===== src/rtl/lsu_ctrl.sv =====
// Load/store unit for the MEM stage. Accepts one load or store from the
// pipeline, runs a ready/valid bus handshake with variable read latency,
// builds byte strobes and lane-aligned write data, and extracts and extends
// load data. Accesses that straddle a bus word are either split into two
// beats or rejected with resp_err, depending on SPLIT_MISALIGN.
module lsu_ctrl #(
  parameter int DATA_W         = 64,
  parameter int ADDR_W         = 64,
  parameter int SPLIT_MISALIGN = 1
) (
  input  logic                  clk,
  input  logic                  rst,
  input  logic                  req_valid,
  output logic                  req_ready,
  input  logic                  req_load,
  input  logic [1:0]            req_size,
  input  logic                  req_unsigned,
  input  logic [ADDR_W-1:0]     req_addr,
  input  logic [DATA_W-1:0]     req_wdata,
  output logic                  resp_valid,
  output logic [DATA_W-1:0]     resp_rdata,
  output logic                  resp_err,
  output logic                  bus_valid,
  input  logic                  bus_ready,
  output logic                  bus_we,
  output logic [ADDR_W-1:0]     bus_addr,
  output logic [DATA_W/8-1:0]   bus_wmask,
  output logic [DATA_W-1:0]     bus_wdata,
  input  logic                  bus_rvalid,
  input  logic [DATA_W-1:0]     bus_rdata
);

  localparam int BYTES = DATA_W / 8;
  localparam int OFF_W = $clog2(BYTES);
  localparam int CW    = OFF_W + 2;
  localparam int MW    = 2 * BYTES;
  localparam int DW2   = 2 * DATA_W;

  typedef enum logic [2:0] {IDLE, REQ0, WAIT0, REQ1, WAIT1, RESP} state_t;

  state_t              state_q, state_d;
  logic                load_q, load_d;
  logic [1:0]          size_q, size_d;
  logic                uns_q, uns_d;
  logic [ADDR_W-1:0]   base_q, base_d;
  logic [OFF_W-1:0]    off_q, off_d;
  logic                cross_q, cross_d;
  logic [MW-1:0]       mask_q, mask_d;
  logic [DW2-1:0]      wdata_q, wdata_d;
  logic [DATA_W-1:0]   beat0_q, beat0_d;
  logic [DATA_W-1:0]   rdata_q, rdata_d;
  logic                err_q, err_d;

  logic [OFF_W-1:0]    reqOff;
  logic [CW-1:0]       reqSizeBytes;
  logic                reqCross;
  logic                reqIllegal;
  logic [MW-1:0]       reqMask;
  logic [DW2-1:0]      reqWdata;

  logic [DW2-1:0]      loadPair;
  logic [DW2-1:0]      loadShifted;
  logic [DATA_W-1:0]   loadLow;
  logic [DATA_W-1:0]   loadKeep;
  logic                loadSign;
  logic [DATA_W-1:0]   loadData;

  // Decode the incoming request: byte offset, word crossing, legality,
  // and the double-width strobe and data images covering both beats.
  always_comb begin
    reqOff       = req_addr[OFF_W-1:0];
    reqSizeBytes = CW'(1) << req_size;
    reqCross     = ({2'b00, reqOff} + reqSizeBytes) > CW'(BYTES);
    reqIllegal   = ((req_size == 2'd3) && (DATA_W == 32)) ||
                   (reqCross && (SPLIT_MISALIGN == 0));
    case (req_size)
      2'd0:    reqMask = MW'(8'h01);
      2'd1:    reqMask = MW'(8'h03);
      2'd2:    reqMask = MW'(8'h0F);
      default: reqMask = MW'(8'hFF);
    endcase
    reqMask  = reqMask << reqOff;
    reqWdata = {{DATA_W{1'b0}}, req_wdata} << {reqOff, 3'b000};
  end

  // Assemble the returned beats, shift the addressed bytes down to bit 0,
  // then zero- or sign-extend according to the latched size.
  always_comb begin
    if (state_q == WAIT1) begin
      loadPair = {bus_rdata, beat0_q};
    end else begin
      loadPair = {{DATA_W{1'b0}}, bus_rdata};
    end
    loadShifted = loadPair >> {off_q, 3'b000};
    loadLow     = loadShifted[DATA_W-1:0];
    case (size_q)
      2'd0: begin
        loadKeep = DATA_W'(8'hFF);
        loadSign = loadLow[7];
      end
      2'd1: begin
        loadKeep = DATA_W'(16'hFFFF);
        loadSign = loadLow[15];
      end
      2'd2: begin
        loadKeep = DATA_W'(32'hFFFF_FFFF);
        loadSign = loadLow[31];
      end
      default: begin
        loadKeep = '1;
        loadSign = 1'b0;
      end
    endcase
    loadData = (loadLow & loadKeep) |
               ({DATA_W{loadSign & ~uns_q}} & ~loadKeep);
  end

  // Next-state and datapath update for the request/beat/response sequence.
  always_comb begin
    state_d = state_q;
    load_d  = load_q;
    size_d  = size_q;
    uns_d   = uns_q;
    base_d  = base_q;
    off_d   = off_q;
    cross_d = cross_q;
    mask_d  = mask_q;
    wdata_d = wdata_q;
    beat0_d = beat0_q;
    rdata_d = rdata_q;
    err_d   = err_q;
    case (state_q)
      IDLE: begin
        if (req_valid) begin
          load_d  = req_load;
          size_d  = req_size;
          uns_d   = req_unsigned;
          base_d  = {req_addr[ADDR_W-1:OFF_W], {OFF_W{1'b0}}};
          off_d   = reqOff;
          cross_d = reqCross;
          mask_d  = reqMask;
          wdata_d = reqWdata;
          rdata_d = '0;
          err_d   = reqIllegal;
          state_d = reqIllegal ? RESP : REQ0;
        end
      end
      REQ0: begin
        if (bus_ready) begin
          if (load_q) begin
            state_d = WAIT0;
          end else begin
            state_d = cross_q ? REQ1 : RESP;
          end
        end
      end
      WAIT0: begin
        if (bus_rvalid) begin
          beat0_d = bus_rdata;
          if (cross_q) begin
            state_d = REQ1;
          end else begin
            rdata_d = loadData;
            state_d = RESP;
          end
        end
      end
      REQ1: begin
        if (bus_ready) begin
          state_d = load_q ? WAIT1 : RESP;
        end
      end
      WAIT1: begin
        if (bus_rvalid) begin
          rdata_d = loadData;
          state_d = RESP;
        end
      end
      RESP: begin
        state_d = IDLE;
      end
      default: begin
        state_d = IDLE;
      end
    endcase
  end

  // State and datapath registers with synchronous reset.
  always_ff @(posedge clk) begin
    if (rst) begin
      state_q <= IDLE;
      load_q  <= 1'b0;
      size_q  <= 2'd0;
      uns_q   <= 1'b0;
      base_q  <= '0;
      off_q   <= '0;
      cross_q <= 1'b0;
      mask_q  <= '0;
      wdata_q <= '0;
      beat0_q <= '0;
      rdata_q <= '0;
      err_q   <= 1'b0;
    end else begin
      state_q <= state_d;
      load_q  <= load_d;
      size_q  <= size_d;
      uns_q   <= uns_d;
      base_q  <= base_d;
      off_q   <= off_d;
      cross_q <= cross_d;
      mask_q  <= mask_d;
      wdata_q <= wdata_d;
      beat0_q <= beat0_d;
      rdata_q <= rdata_d;
      err_q   <= err_d;
    end
  end

  // Outputs decode directly from registered state; bus and response fields
  // are forced to zero outside the states in which they are meaningful.
  assign req_ready  = (state_q == IDLE);
  assign bus_valid  = (state_q == REQ0) || (state_q == REQ1);
  assign bus_we     = bus_valid && !load_q;
  assign bus_addr   = (state_q == REQ1) ? (base_q + ADDR_W'(BYTES)) :
                      (state_q == REQ0) ? base_q : '0;
  assign bus_wmask  = !bus_we ? '0 :
                      (state_q == REQ1) ? mask_q[MW-1:BYTES] : mask_q[BYTES-1:0];
  assign bus_wdata  = !bus_we ? '0 :
                      (state_q == REQ1) ? wdata_q[DW2-1:DATA_W] : wdata_q[DATA_W-1:0];
  assign resp_valid = (state_q == RESP);
  assign resp_rdata = (state_q == RESP) ? rdata_q : '0;
  assign resp_err   = (state_q == RESP) && err_q;

endmodule


===== config.mk =====
export PLATFORM = asap7
export DESIGN_NAME = lsu_ctrl
export DESIGN_NICKNAME = d
export VERILOG_FILES = /design/src/rtl/lsu_ctrl.sv
export SDC_FILE = /design/constraint.sdc
export NUM_CORES = 1
export LEC_CHECK = 0
export ABC_AREA = 1
export BUFFER_PORTS_ARGS = -buffer_cell BUFx4_ASAP7_75t_R
export CORE_MARGIN = 0.75
export CORE_UTILIZATION = 40
export CORNER = BC
export DETAILED_ROUTE_END_ITERATION = 12
export HOLD_SLACK_MARGIN = 6.0
export PLACE_DENSITY_LB_ADDON = 0.05
export SLEW_MARGIN = 20
export SYNTH_ARGS = -nofsm -noshare
export SYNTH_HDL_FRONTEND = slang
export SYNTH_SLANG_ARGS = --single-unit

===== constraint.sdc =====
# times in ps, capacitances in fF
create_clock -name clk -period 680 [get_ports clk]
set_clock_uncertainty 15 [all_clocks]
set_input_delay 136 -clock clk [delete_from_list [all_inputs] [get_ports clk]]
set_output_delay 136 -clock clk [all_outputs]
set_load 10 [all_outputs]

-- Word-level counts from Yosys, hierarchy flattened
Index checks and enable logic that the tools add are counted.
- logic and storage cells: 75
- register bits after elaboration: 344
- input bits: 201
- eq/ne operators: 15
- magnitude comparators: 1
- multiplexer cells: 25
- $add $sub $neg: 2
- reductions and logical operators: 11
- shift operators: 4
- bitwise operators: 6
- operators by type and width (operator ; count):
    64-bit 2-to-1 mux ; 9
    64-bit case mux with 3 select lines ; 2
    64-bit AND ; 2
    128-bit 2-to-1 mux ; 1
    64-bit by 6-bit left shift with 128-bit output ; 1
    128-bit by 6-bit right shift with 64-bit output ; 1
    64-bit by 4-bit adder with 64-bit output, second input constant ; 1
    64-bit inverter ; 1
    64-bit bitwise OR ; 1
    8-bit case mux with 3 select lines ; 1
    3-bit 2-to-1 mux ; 7
    8-bit 2-to-1 mux ; 2
    16-bit by 3-bit left shift with 16-bit output ; 1
    3-bit case mux with 5 select lines ; 1
    2-bit != test, second input constant ; 6
    5-bit AND reduction ; 2
    3-bit by 2-bit equality test with 1-bit output, second input constant ; 2
    3-bit equality test, second input constant ; 2
    3-bit by 5-bit adder with 5-bit output ; 1
    5-bit by 4-bit > comparator with 1-bit output, second input constant ; 1
    1-bit by 2-bit left shift with 5-bit output, first input constant ; 1
    2-bit by 1-bit equality test with 1-bit output, second input constant ; 2
    2-bit equality test, second input constant ; 2
    2-bit zero test ; 2
    11 further kinds ; 12

-- Logic depth before layout (Yosys ltp)
Gate-level depths: netlist of the first run.
- word-level depth: 10
- gate-level depth with buffers: 15

-- Worst setup path after synthesis of the first run
Ideal clock, no wire load.
- path kind: register -> output
- start: reg base_q[3]
- end: out bus_addr[57]
- buffers on the path: 0
- cell stages (with the launch flop): 14
- arrival time: 278.0 ps
- data required time: 529.0 ps
- path slack: 251.0 ps
- path through: DFFHQNx1 NOR2x1 AND3x1 NAND2x1 NOR2x2 NAND2x1 NOR2x2 NAND2x1 INVx2 AND2x2 INVx2 NOR2x2 AO21x1 NOR2x1
- longest elaborated chain between the ends: 2
- ends and longest elaborated chain (item ; RTL line ; RTL):
    start, declared ; 45 ; logic [ADDR_W-1:0] base_q, base_d;
    start signal, assigned ; 208 ; base_q <= base_d;
    64-bit by 4-bit adder with 64-bit output ; 224 ; assign bus_addr = (state_q == REQ1) ? (base_q + ADDR_W'(BYTES)) :
    64-bit 2-to-1 mux ; 224 ;
    end, declared ; 26 ; output logic [ADDR_W-1:0] bus_addr,
No other way between the ends.

-- Worst setup path in the final report of the first run
- start: reg state_q[2]
- end: out bus_wmask[5]
- longest elaborated chain between the ends: 4
- ends and longest elaborated chain (item ; RTL line ; RTL):
    start, declared ; 41 ; state_t state_q, state_d;
    start signal, assigned ; 204 ; state_q <= state_d;
    3-bit by 1-bit equality test with 1-bit output or 3-bit by 2-bit equality test with 1-bit output (tied branches) ; 222, 227 ;
    1-bit logical OR ; 222 ; assign bus_valid = (state_q == REQ0) || (state_q == REQ1);
    1-bit logical AND ; 223 ; assign bus_we = bus_valid && !load_q;
    8-bit 2-to-1 mux (*) ; 226 ; assign bus_wmask = !bus_we ? '0 :
    end, declared ; 27 ; output logic [DATA_W/8-1:0] bus_wmask,
Mark *: on every way between the ends. The rest lies on a longest branch, timed or not.

==> reports/results.tsv, run 1 <==
stage	metric	value	unit
worst_setup_path	Reg-to-Reg End	rdata_q[52]	
hold_path	Min-Delay Startpoint	base_q[50]	
global_routing	GRT Total Usage	0.132	
worst_setup_path	arrival time worst endpoint	456	ps
floorplanning	num ports	406	
global_routing	vias in the first global route	25846	
synthesis	asr flop ratio synth	0	
power_and_ir_drop	Leakage	263	nW
floorplanning	Core Rows	109	
synthesis	Main synth FF type	DFFHQNx1	
floorplanning	full die area	973	um2
place	Placer Congestion	0.587	
routing	drt total wl	11.1	mm
timing	RSZ-0062 raised after global routing	false	
global_routing	first-pass GRT wire length	15.9	mm
clock_tree	worst skew pair latency	72	ps
finish	multi-input logic area	221	um2
finish	Area Growth Syn to Fin	11.7	%
timing	Setup TNS	0	ps
power_and_ir_drop	Psw	1.77	mW
finish	share of cells above drive strength 1	0.390	
routing	WL per Instance	3.05	um
finish	ant diodes	0	
worst_setup_path	FF-to-FF path depth	12	
finish	NumNets Final	3541	
synthesis	Gate Count Post-Synth	3153	
place	post-DP HPWL	8.06	mm
finish	FILL cells	4650	
power_and_ir_drop	Clk pwr share	0.164	
routing	wl on M2	4.08	mm
clock_tree	H-tree depth	1	
worst_setup_path	CP Capture Type	output pin	
clock_tree	Max clock buf depth	3	
routing	M3 wire length	5.68	mm
hold_path	hold path depth	1	
floorplanning	Die X	31.2	um
clock_tree	CTS resizes	0	
timing	Worst-Margin Slew	237	ps
flow_run	Max Cap Viol	0	
worst_setup_path	FF-to-FF Start	off_q[0]	
synthesis	syn_area_per_cell	0.112	um2
power_and_ir_drop	peak supply drop	3830	uV
worst_setup_path	Setup CP Type	flip-flop to output pin	
worst_setup_path	FF-to-FF setup slack	108	ps
routing	drt drc	0	
power_and_ir_drop	power density over the cells	10100	nW/um2
run_status	status	finished, final reports clean	
power_and_ir_drop	switching share of power	0.447	
hold_path	hold endpoint	base_q[50]	
worst_setup_path	startpoint types	flip-flop	
clock_tree	clk root buf	BUFx8	
clock_tree	clock net sink count	334	
power_and_ir_drop	Internal Power	2.19	mW
clock_tree	CTS clk-pin slew, worst paths	16	ps
routing	WL M4	861	um
timing	Fin. Hold Viols	0	
power_and_ir_drop	sequential share of power	0.274	
synthesis	Synth Register Bits	334	
synthesis	Syn Std Cell Area	353	um2
routing	Vias/cell	8.09	
clock_tree	Post CTS Setup Buffer Count	0	
synthesis	Yosys cell types	37	
timing	Tcrit/Tclk final	0.893	
routing	routed via count	29366	
worst_setup_path	cell family with most CP delay	buffers and inverters	
floorplanning	Die Ht	31.2	um
timing	Slew Limit Fails	0	
timing	Rel. slew slack	0.260	
timing	Period minus WS final	607	ps
worst_setup_path	Worst EP required	529	ps
worst_setup_path	CP peak stage delay	94	ps
synthesis	YS warnings	1	
finish	Reg area	97.4	um2
clock_tree	Num CTS Buffers	21	
global_routing	global route total overflow	0	
hold_path	worst min path class	flip-flop to flip-flop	
power_and_ir_drop	Logic pwr share	0.563	
floorplanning	Initial Utilization	0.404	
global_routing	largest net degree at the start of global routing	109	
timing	Final setup viols	0	
routing	DRT iter0 DRCs	651	
worst_setup_path	slowest stage cell, crit path	INVx1	
clock_tree	TritonCTS clock tree	built	
routing	drt first pass iters	4	
floorplanning	Core Region	872	um2
routing	antenna violation net count after detailed routing	0	
worst_setup_path	critical path peak fanout	29	
synthesis	Seq/Total Area, Yosys	0.276	
worst_setup_path	Crit path buffers/inverters	4	
timing	hold slack	26.7	ps
worst_setup_path	cell breakdown of the critical path	AND3x1, BUFx3, INVx1, BUFx3, OA21x2, OA21x2, BUFx4	
clock_tree	Hold-fix buffers, CTS	0	
timing	Max Fclk	1.65	GHz
place	Port-buffer cells	401	
==> power groups by stage <==
stage | logic [mW] | clock network (mW) | registers, mW
3_3_place_gp | 2.20 | 0 | 1.11
3_5_place_dp | 2.21 | 0 | 1.11
2_1_floorplan | 1.92 | 0 | 1.07
6_report | 2.23 | 0.649 | 1.09
5_1_grt | 2.31 | 0.676 | 1.09
4_1_cts | 2.22 | 0.656 | 1.09
==> cell usage in the layout (no fill, tap or decap), drive strengths merged, types with 2 or more instances in the layout <==
master	instances
AND2	399
AND3	123
AND4	7
AND5	9
AO21	316
AO22	89
AO221	5
AO32	57
AOI21	154
AOI211	5
AOI22	9
AOI221	2
BUF	462
DFFHQN	334
INV	321
NAND2	307
NOR2	159
OA21	287
OA211	123
OAI21	168
OAI22	2
OR2	3
OR4	2
OR5	2
TIELO	4
==> cell families (layout without fill, tap and decap cells) <==
group           count (synthesis)  in the layout  synth area share
xor+xnor                        1              1          0.000455
flops                         334            334             0.276
other cells                     1              4          0.000124
buf+inv                       585            784            0.0974
compound gates               1218           1218             0.371
simple gates                 1014           1014             0.254
==> per-stage QoR <==
stage               instances  worst slack, ps  total power, mW   util  instance area [um2]
finish                   3628             72.9             3.97  0.451                  394
detailed placement       3589              153             3.32  0.441                  384
global placement         3589              169             3.32  0.441                  384
CTS                      3627             89.8             3.96  0.451                  394
floorplan                3156              251             3.00      -                  353
global route             3628             66.8             4.08  0.451                  394
==> final cells by class <==
cell class,count,area share
multi-input combinational,2233,0.561
sequential,334,0.247
timing repair buffer,434,0.113
inverter,312,0.0352
tap,273,0.0202
clock buffer,28,0.0200
clock inverter,10,0.00318
tie,4,0.000444
==> registers in the layout, indices dropped and copies added, names as in the netlist <==
register / cells
state_q: 3
rdata_q: 64
base_q: 61
mask_q: 15
beat0_q: 64
off_q: 3
size_q: 2
load_q: 1
uns_q: 1
wdata_q: 120
==> synth_stat cells (all sizes together) (2+ instances only) <==
cell type    n  area share
OA21       287       0.083
AO221        5      0.0021
INV        312       0.039
AND3       123       0.031
AO32        57       0.019
OR2          3     0.00074
NAND2      307       0.077
AND5         9      0.0030
AOI22        9      0.0037
AO21       316       0.078
AO22        89       0.033
OAI21      168       0.056
OA211      123       0.041
DFFHQN     334        0.28
AOI21      154       0.051
AOI221       2      0.0012
NOR2       159       0.040
OR5          2     0.00066
AND4         7      0.0020
AOI211       5      0.0025
OR4          2     0.00058
AND2       399       0.099
BUF        273       0.058
OAI22        2     0.00083
==> per-layer routing <==
layer	part of all wire	track usage	vias up
M7	0	0	-
M6	0	0	0
M5	0.041	0.0322	0
M4	0.078	0.0282	316
M3	0.51	0.286	1774
M2	0.37	0.289	16268
M1	-	-	11008
==> how the worst max path moves through the flow <==
stage,depth (start not counted),slack [ps],startpoint,to
2_1_floorplan,13,251,base_q[3],bus_addr[57]
3_3_place_gp,12,169,off_q[0],rdata_q[52]
3_5_place_dp,12,153,off_q[0],rdata_q[52]
4_1_cts,7,90,state_q[2],bus_wmask[5]
5_1_grt,7,67,state_q[2],bus_wmask[5]
6_report,7,73,state_q[2],bus_wmask[5]
Power figures use the tool's default switching activity.
==> run 2, diff against run 1 <==
==> constraint.sdc (replaced) <==
# times in ps, capacitances in fF
create_clock -name clk -period 680 [get_ports clk]
set_clock_uncertainty 15 [all_clocks]
set_input_delay 34 -clock clk [delete_from_list [all_inputs] [get_ports clk]]
set_output_delay 34 -clock clk [all_outputs]
set_load 10 [all_outputs]
==> reports/results.tsv, run 2 (synthesis results as in run 1) <==
stage	metric	value	unit
place	Placer Congestion	0.594	
finish	post-route design area	438	um2
routing	drt first pass iters	4	
timing	Worst-Margin Slew	315	ps
timing	Final setup viols	0	
floorplanning	Core Region	872	um2
worst_setup_path	arrival time worst endpoint	500	ps
timing	Setup TNS	0	ps
worst_setup_path	Worst EP required	631	ps
clock_tree	Max clock buf depth	3	
clock_tree	Post CTS Setup Buffer Count	0	
hold_path	worst min path class	input port to flip-flop	
finish	Biggest register	wdata_q	
clock_tree	clock net sink count	334	
routing	DRT iter0 DRCs	596	
run_status	status	finished, final reports clean	
routing	routed via count	32005	
floorplanning	Initial Utilization	0.404	
timing	setup ws final	131	ps
finish	Area Growth Syn to Fin	24.2	%
global_routing	global route total overflow	0	
global_routing	vias in the first global route	29331	
global_routing	largest net degree at the start of global routing	117	
place	placed cells	3585	
floorplanning	Die X	31.2	um
global_routing	GRT Total Usage	0.140	
power_and_ir_drop	power density over the cells	9300	nW/um2
place	Port-buffer cells	401	
timing	Fin. Hold Viols	0	
floorplanning	num ports	406	
timing	Period minus WS final	549	ps
finish	FILL cells	4804	
finish	ant diodes	0	
place	dpl ws	182	ps
finish	post-layout util	0.502	
finish	share of cells above drive strength 1	0.483	
worst_setup_path	CP Capture Type	output pin	
routing	drt total wl	11.6	mm
routing	WL per Instance	2.74	um
floorplanning	Die Ht	31.2	um
clock_tree	worst skew pair latency	73	ps
clock_tree	Num CTS Buffers	21	
clock_tree	CTS clk-pin slew, worst paths	18	ps
finish	number of flip-flops in the largest register	120	
clock_tree	H-tree depth	1	
timing	Slew Limit Fails	0	
floorplanning	Core Rows	109	
worst_setup_path	critical path peak fanout	55	
routing	Vias/cell	7.56	
routing	drt drc	0	
flow_run	Max Cap Viol	0	
global_routing	first-pass GRT wire length	17.0	mm
power_and_ir_drop	Leakage	292	nW
place	post-DP HPWL	7.92	mm
floorplanning	full die area	973	um2
finish	most common cell after layout, fill and taps aside	BUFx2	
worst_setup_path	startpoint types	flip-flop	
clock_tree	clk root buf	BUFx8	
finish	biggest regs	wdata_q (120), beat0_q (64), rdata_q (64)	
finish	Post-Layout Cell Count	4233	
timing	Tcrit/Tclk final	0.808	
power_and_ir_drop	peak supply drop	3970	uV
timing	Max Fclk	1.82	GHz
clock_tree	TritonCTS clock tree	built	
worst_setup_path	Setup CP Type	flip-flop to output pin	
finish	NumNets Final	4147	
place	Post-DP Area	384	um2
timing	Rel. slew slack	0.0151	
routing	antenna violation net count after detailed routing	0	
timing	RSZ-0062 raised after global routing	false	
finish	most frequent cells in the layout	610 x BUFx2, 401 x BUFx4, 399 x AND2x2	
[run 2: cell types whose count changed in the layout (fill, tap and decap cells not counted), sizes merged]
cell  delta
BUF    +607
INV      -2
[run 2: critical path, cell delays in order (launching register included)]
cell	delay (ps)
DFFHQNx1	44
BUFx3	39
INVx1	14
BUFx3	39
AND3x1	102
INVx1	14
BUFx3	36
OA21x2	37
OA21x2	13
BUFx4	26
[run 2: path summary, 6_finish.rpt]
kind | startpoint | to | slack [ps] | depth (start not counted)
max | state_q[1] | bus_wdata[42] | 131 | 9
min | bus_rdata[13] | beat0_q[13] | 9 | 5
max reg2reg | off_q[2] | rdata_q[53] | 178 | 8
min reg2reg | rdata_q[20] | rdata_q[20] | 33 | 3
[run 2: what timing repair did]
action	CTS	global route
gates resized for setup	0	0
hold buffers	606	1
setup endpoints to repair	0	0
hold endpoints to repair	270	8
[run 2: report_power, final]
part	switching (mW)	leakage (nW)	internal, mW
combinational	1.39	229	0.987
sequential	0.114	54.9	0.971
clock	0.299	7.93	0.314
[run 2: layout make-up]
cell class / instances / area, um2 / share of cell area
Multi-Input combinational cell: 2233 / 221 / 0.504
Timing Repair Buffer: 1040 / 89.3 / 0.204
Tie cell: 4 / 0.175 / 0.000399
Clock inverter: 8 / 0.991 / 0.00226
Tap cell: 273 / 7.96 / 0.0182
Inverter: 312 / 13.9 / 0.0317
Clock buffer: 29 / 7.45 / 0.0170
Sequential cell: 334 / 97.4 / 0.222
[run 2: layer usage]
layer	GRT usage	routed length [um]	share of wire	up-vias
M1	-	-	-	12219
M4	0.0244	880	0.076	352
M2	0.300	4140	0.36	17555
M3	0.312	6070	0.52	1879
M5	0.0379	526	0.045	0
M6	0	0	0	0
M7	0	0	0	-
[run 2: stage by stage]
| step | hold WS, ps | power, mW |
|---|---|---|
| after global placement | 24.4 | 3.32 |
| final | 8.93 | 4.07 |
| after floorplan | 21.6 | 3.00 |
| after detailed placement | 24.8 | 3.32 |
| after CTS | 6.06 | 4.05 |
| after global routing | 7.14 | 4.18 |
==> run 3, diff against run 2 <==
==> constraint.sdc (replaced) <==
# times in ps, capacitances in fF
create_clock -name clk -period 454 [get_ports clk]
set_clock_uncertainty 15 [all_clocks]
set_input_delay 22.7 -clock clk [delete_from_list [all_inputs] [get_ports clk]]
set_output_delay 22.7 -clock clk [all_outputs]
set_load 10 [all_outputs]
==> reports/results.tsv, run 3 (synthesis results as in run 1) <==
stage	metric	value	unit
run_status	status	finished, final reports clean	
worst_setup_path	CP peak stage delay	55	ps
worst_setup_path	arrival time worst endpoint	398	ps
timing	Tcrit/Tclk final	0.960	
finish	biggest regs	wdata_q (120), beat0_q (64), rdata_q (64)	
routing	WL per Instance	2.74	um
flow_run	Max Cap Viol	0	
floorplanning	Core Rows	109	
worst_setup_path	Setup CP Type	flip-flop to output pin	
routing	wl on M2	4.26	mm
floorplanning	num ports	406	
floorplanning	Initial Utilization	0.404	
power_and_ir_drop	peak supply drop	7160	uV
finish	ant diodes	0	
floorplanning	Die X	31.2	um
clock_tree	Hold-fix buffers, CTS	730	
global_routing	first-pass GRT wire length	17.6	mm
routing	DRT iter0 DRCs	600	
power_and_ir_drop	Leakage	302	nW
global_routing	global route total overflow	0	
finish	number of flip-flops in the largest register	120	
place	Placer Congestion	0.601	
floorplanning	Core Region	872	um2
worst_setup_path	critical path peak fanout	8	
clock_tree	Num CTS Buffers	21	
clock_tree	worst skew pair latency	73	ps
finish	most frequent cells in the layout	799 x BUFx2, 401 x BUFx4, 399 x AND2x2	
routing	drt first pass iters	4	
clock_tree	clock net sink count	334	
routing	routed via count	33023	
clock_tree	Max clock buf depth	3	
clock_tree	Post CTS Setup Buffer Count	0	
routing	Vias/cell	7.44	
finish	NumNets Final	4352	
floorplanning	full die area	973	um2
timing	Worst-Margin Slew	285	ps
routing	drt total wl	12.1	mm
timing	Slew Limit Fails	0	
place	post-DP HPWL	8.22	mm
finish	Biggest register	wdata_q	
place	Post-DP Area	386	um2
routing	drt drc	0	
floorplanning	Die Ht	31.2	um
worst_setup_path	startpoint types	flip-flop	
timing	Setup TNS	0	ps
finish	most common cell after layout, fill and taps aside	BUFx2	
routing	top layer in use	M7	
finish	Area Growth Syn to Fin	28.7	%
routing	antenna violation net count after detailed routing	0	
worst_setup_path	slowest stage cell, crit path	DFFHQNx1	
worst_setup_path	cell family with most CP delay	simple AND/OR/NAND/NOR gates	
timing	Fin. Hold Viols	0	
clock_tree	TritonCTS clock tree	built	
global_routing	GRT Total Usage	0.145	
timing	Max Fclk	2.29	GHz
hold_path	worst min path class	input port to flip-flop	
power_and_ir_drop	power density over the cells	13800	nW/um2
timing	RSZ-0062 raised after global routing	false	
clock_tree	CTS resizes	0	
timing	Period minus WS final	436	ps
worst_setup_path	cell breakdown of the critical path	NOR2x1, AND3x1, NAND2x1, NOR2x2, NAND2x1, NOR2x2, NAND2x1, INVx2, AND2x2, INVx2, NOR2x2, AO21x1, AND2x2, BUFx4	
finish	share of cells above drive strength 1	0.508	
global_routing	vias in the first global route	30307	
routing	M3 wire length	6.54	mm
timing	Final setup viols	0	
place	Port-buffer cells	401	
timing	Rel. slew slack	0.111	
finish	post-route design area	454	um2
clock_tree	CTS clk-pin slew, worst paths	16	ps
global_routing	largest net degree at the start of global routing	116	
routing	WL M4	909	um
clock_tree	clk root buf	BUFx8	
worst_setup_path	Crit path buffers/inverters	3	
worst_setup_path	CP Capture Type	output pin	
worst_setup_path	Worst EP required	416	ps
clock_tree	H-tree depth	1	
## run 3: routing by layer
metal / up-vias / GRT usage
M3: 1952 / 0.333
M6: 2 / 0
M5: 3 / 0.0307
M1: 12629 / -
M2: 18082 / 0.308
M4: 355 / 0.0235
M7: - / 0.000860
## run 3: layout make-up
class                      count  area [um2]
tap                          273        7.96
timing repair buffer        1245         104
clock inverter                10        1.49
clock buffer                  27        7.95
multi-input combinational   2233         221
inverter                     312        13.9
sequential                   334        97.4
tie                            4       0.175
fill                        4819         419
## run 3: tightest hold or removal path, delay by kind of cell
kind | cells | cell delay [ps]
AO/OA/AOI/OAI | 2 | 31
AND/OR/NAND/NOR | 2 | 26
buffers and inverters | 2 | 28
## run 3: final timing paths
path,from,to,slack [ps],cells past startpoint
setup reg to reg,state_q[0],rdata_q[60],38,11
setup / recovery,base_q[4],bus_addr[55],18,14
hold reg to reg,rdata_q[12],rdata_q[12],33,3
hold / removal,req_wdata[49],wdata_q[73],8,6
## run 3: per-stage QoR
step           hold slack (ps)  setup slack, ps  std cells  utilization  power [mW]
2_1_floorplan             10.3              138       3156            -        4.49
3_5_place_dp              24.5             88.1       3603        0.443        5.01
3_3_place_gp              25.1             89.9       3603        0.443        5.00
4_1_cts                  -7.77             17.8       4370        0.514        6.20
5_1_grt                   6.17             1.42       4438        0.520        6.42
6_report                  7.99             18.1       4438        0.520        6.25
## run 3: where the power goes
part           switching [mW]  internal [mW]  total, mW
sequential              0.139           1.45       1.59
combinational            2.16           1.51       3.68
clock                   0.466          0.519      0.985
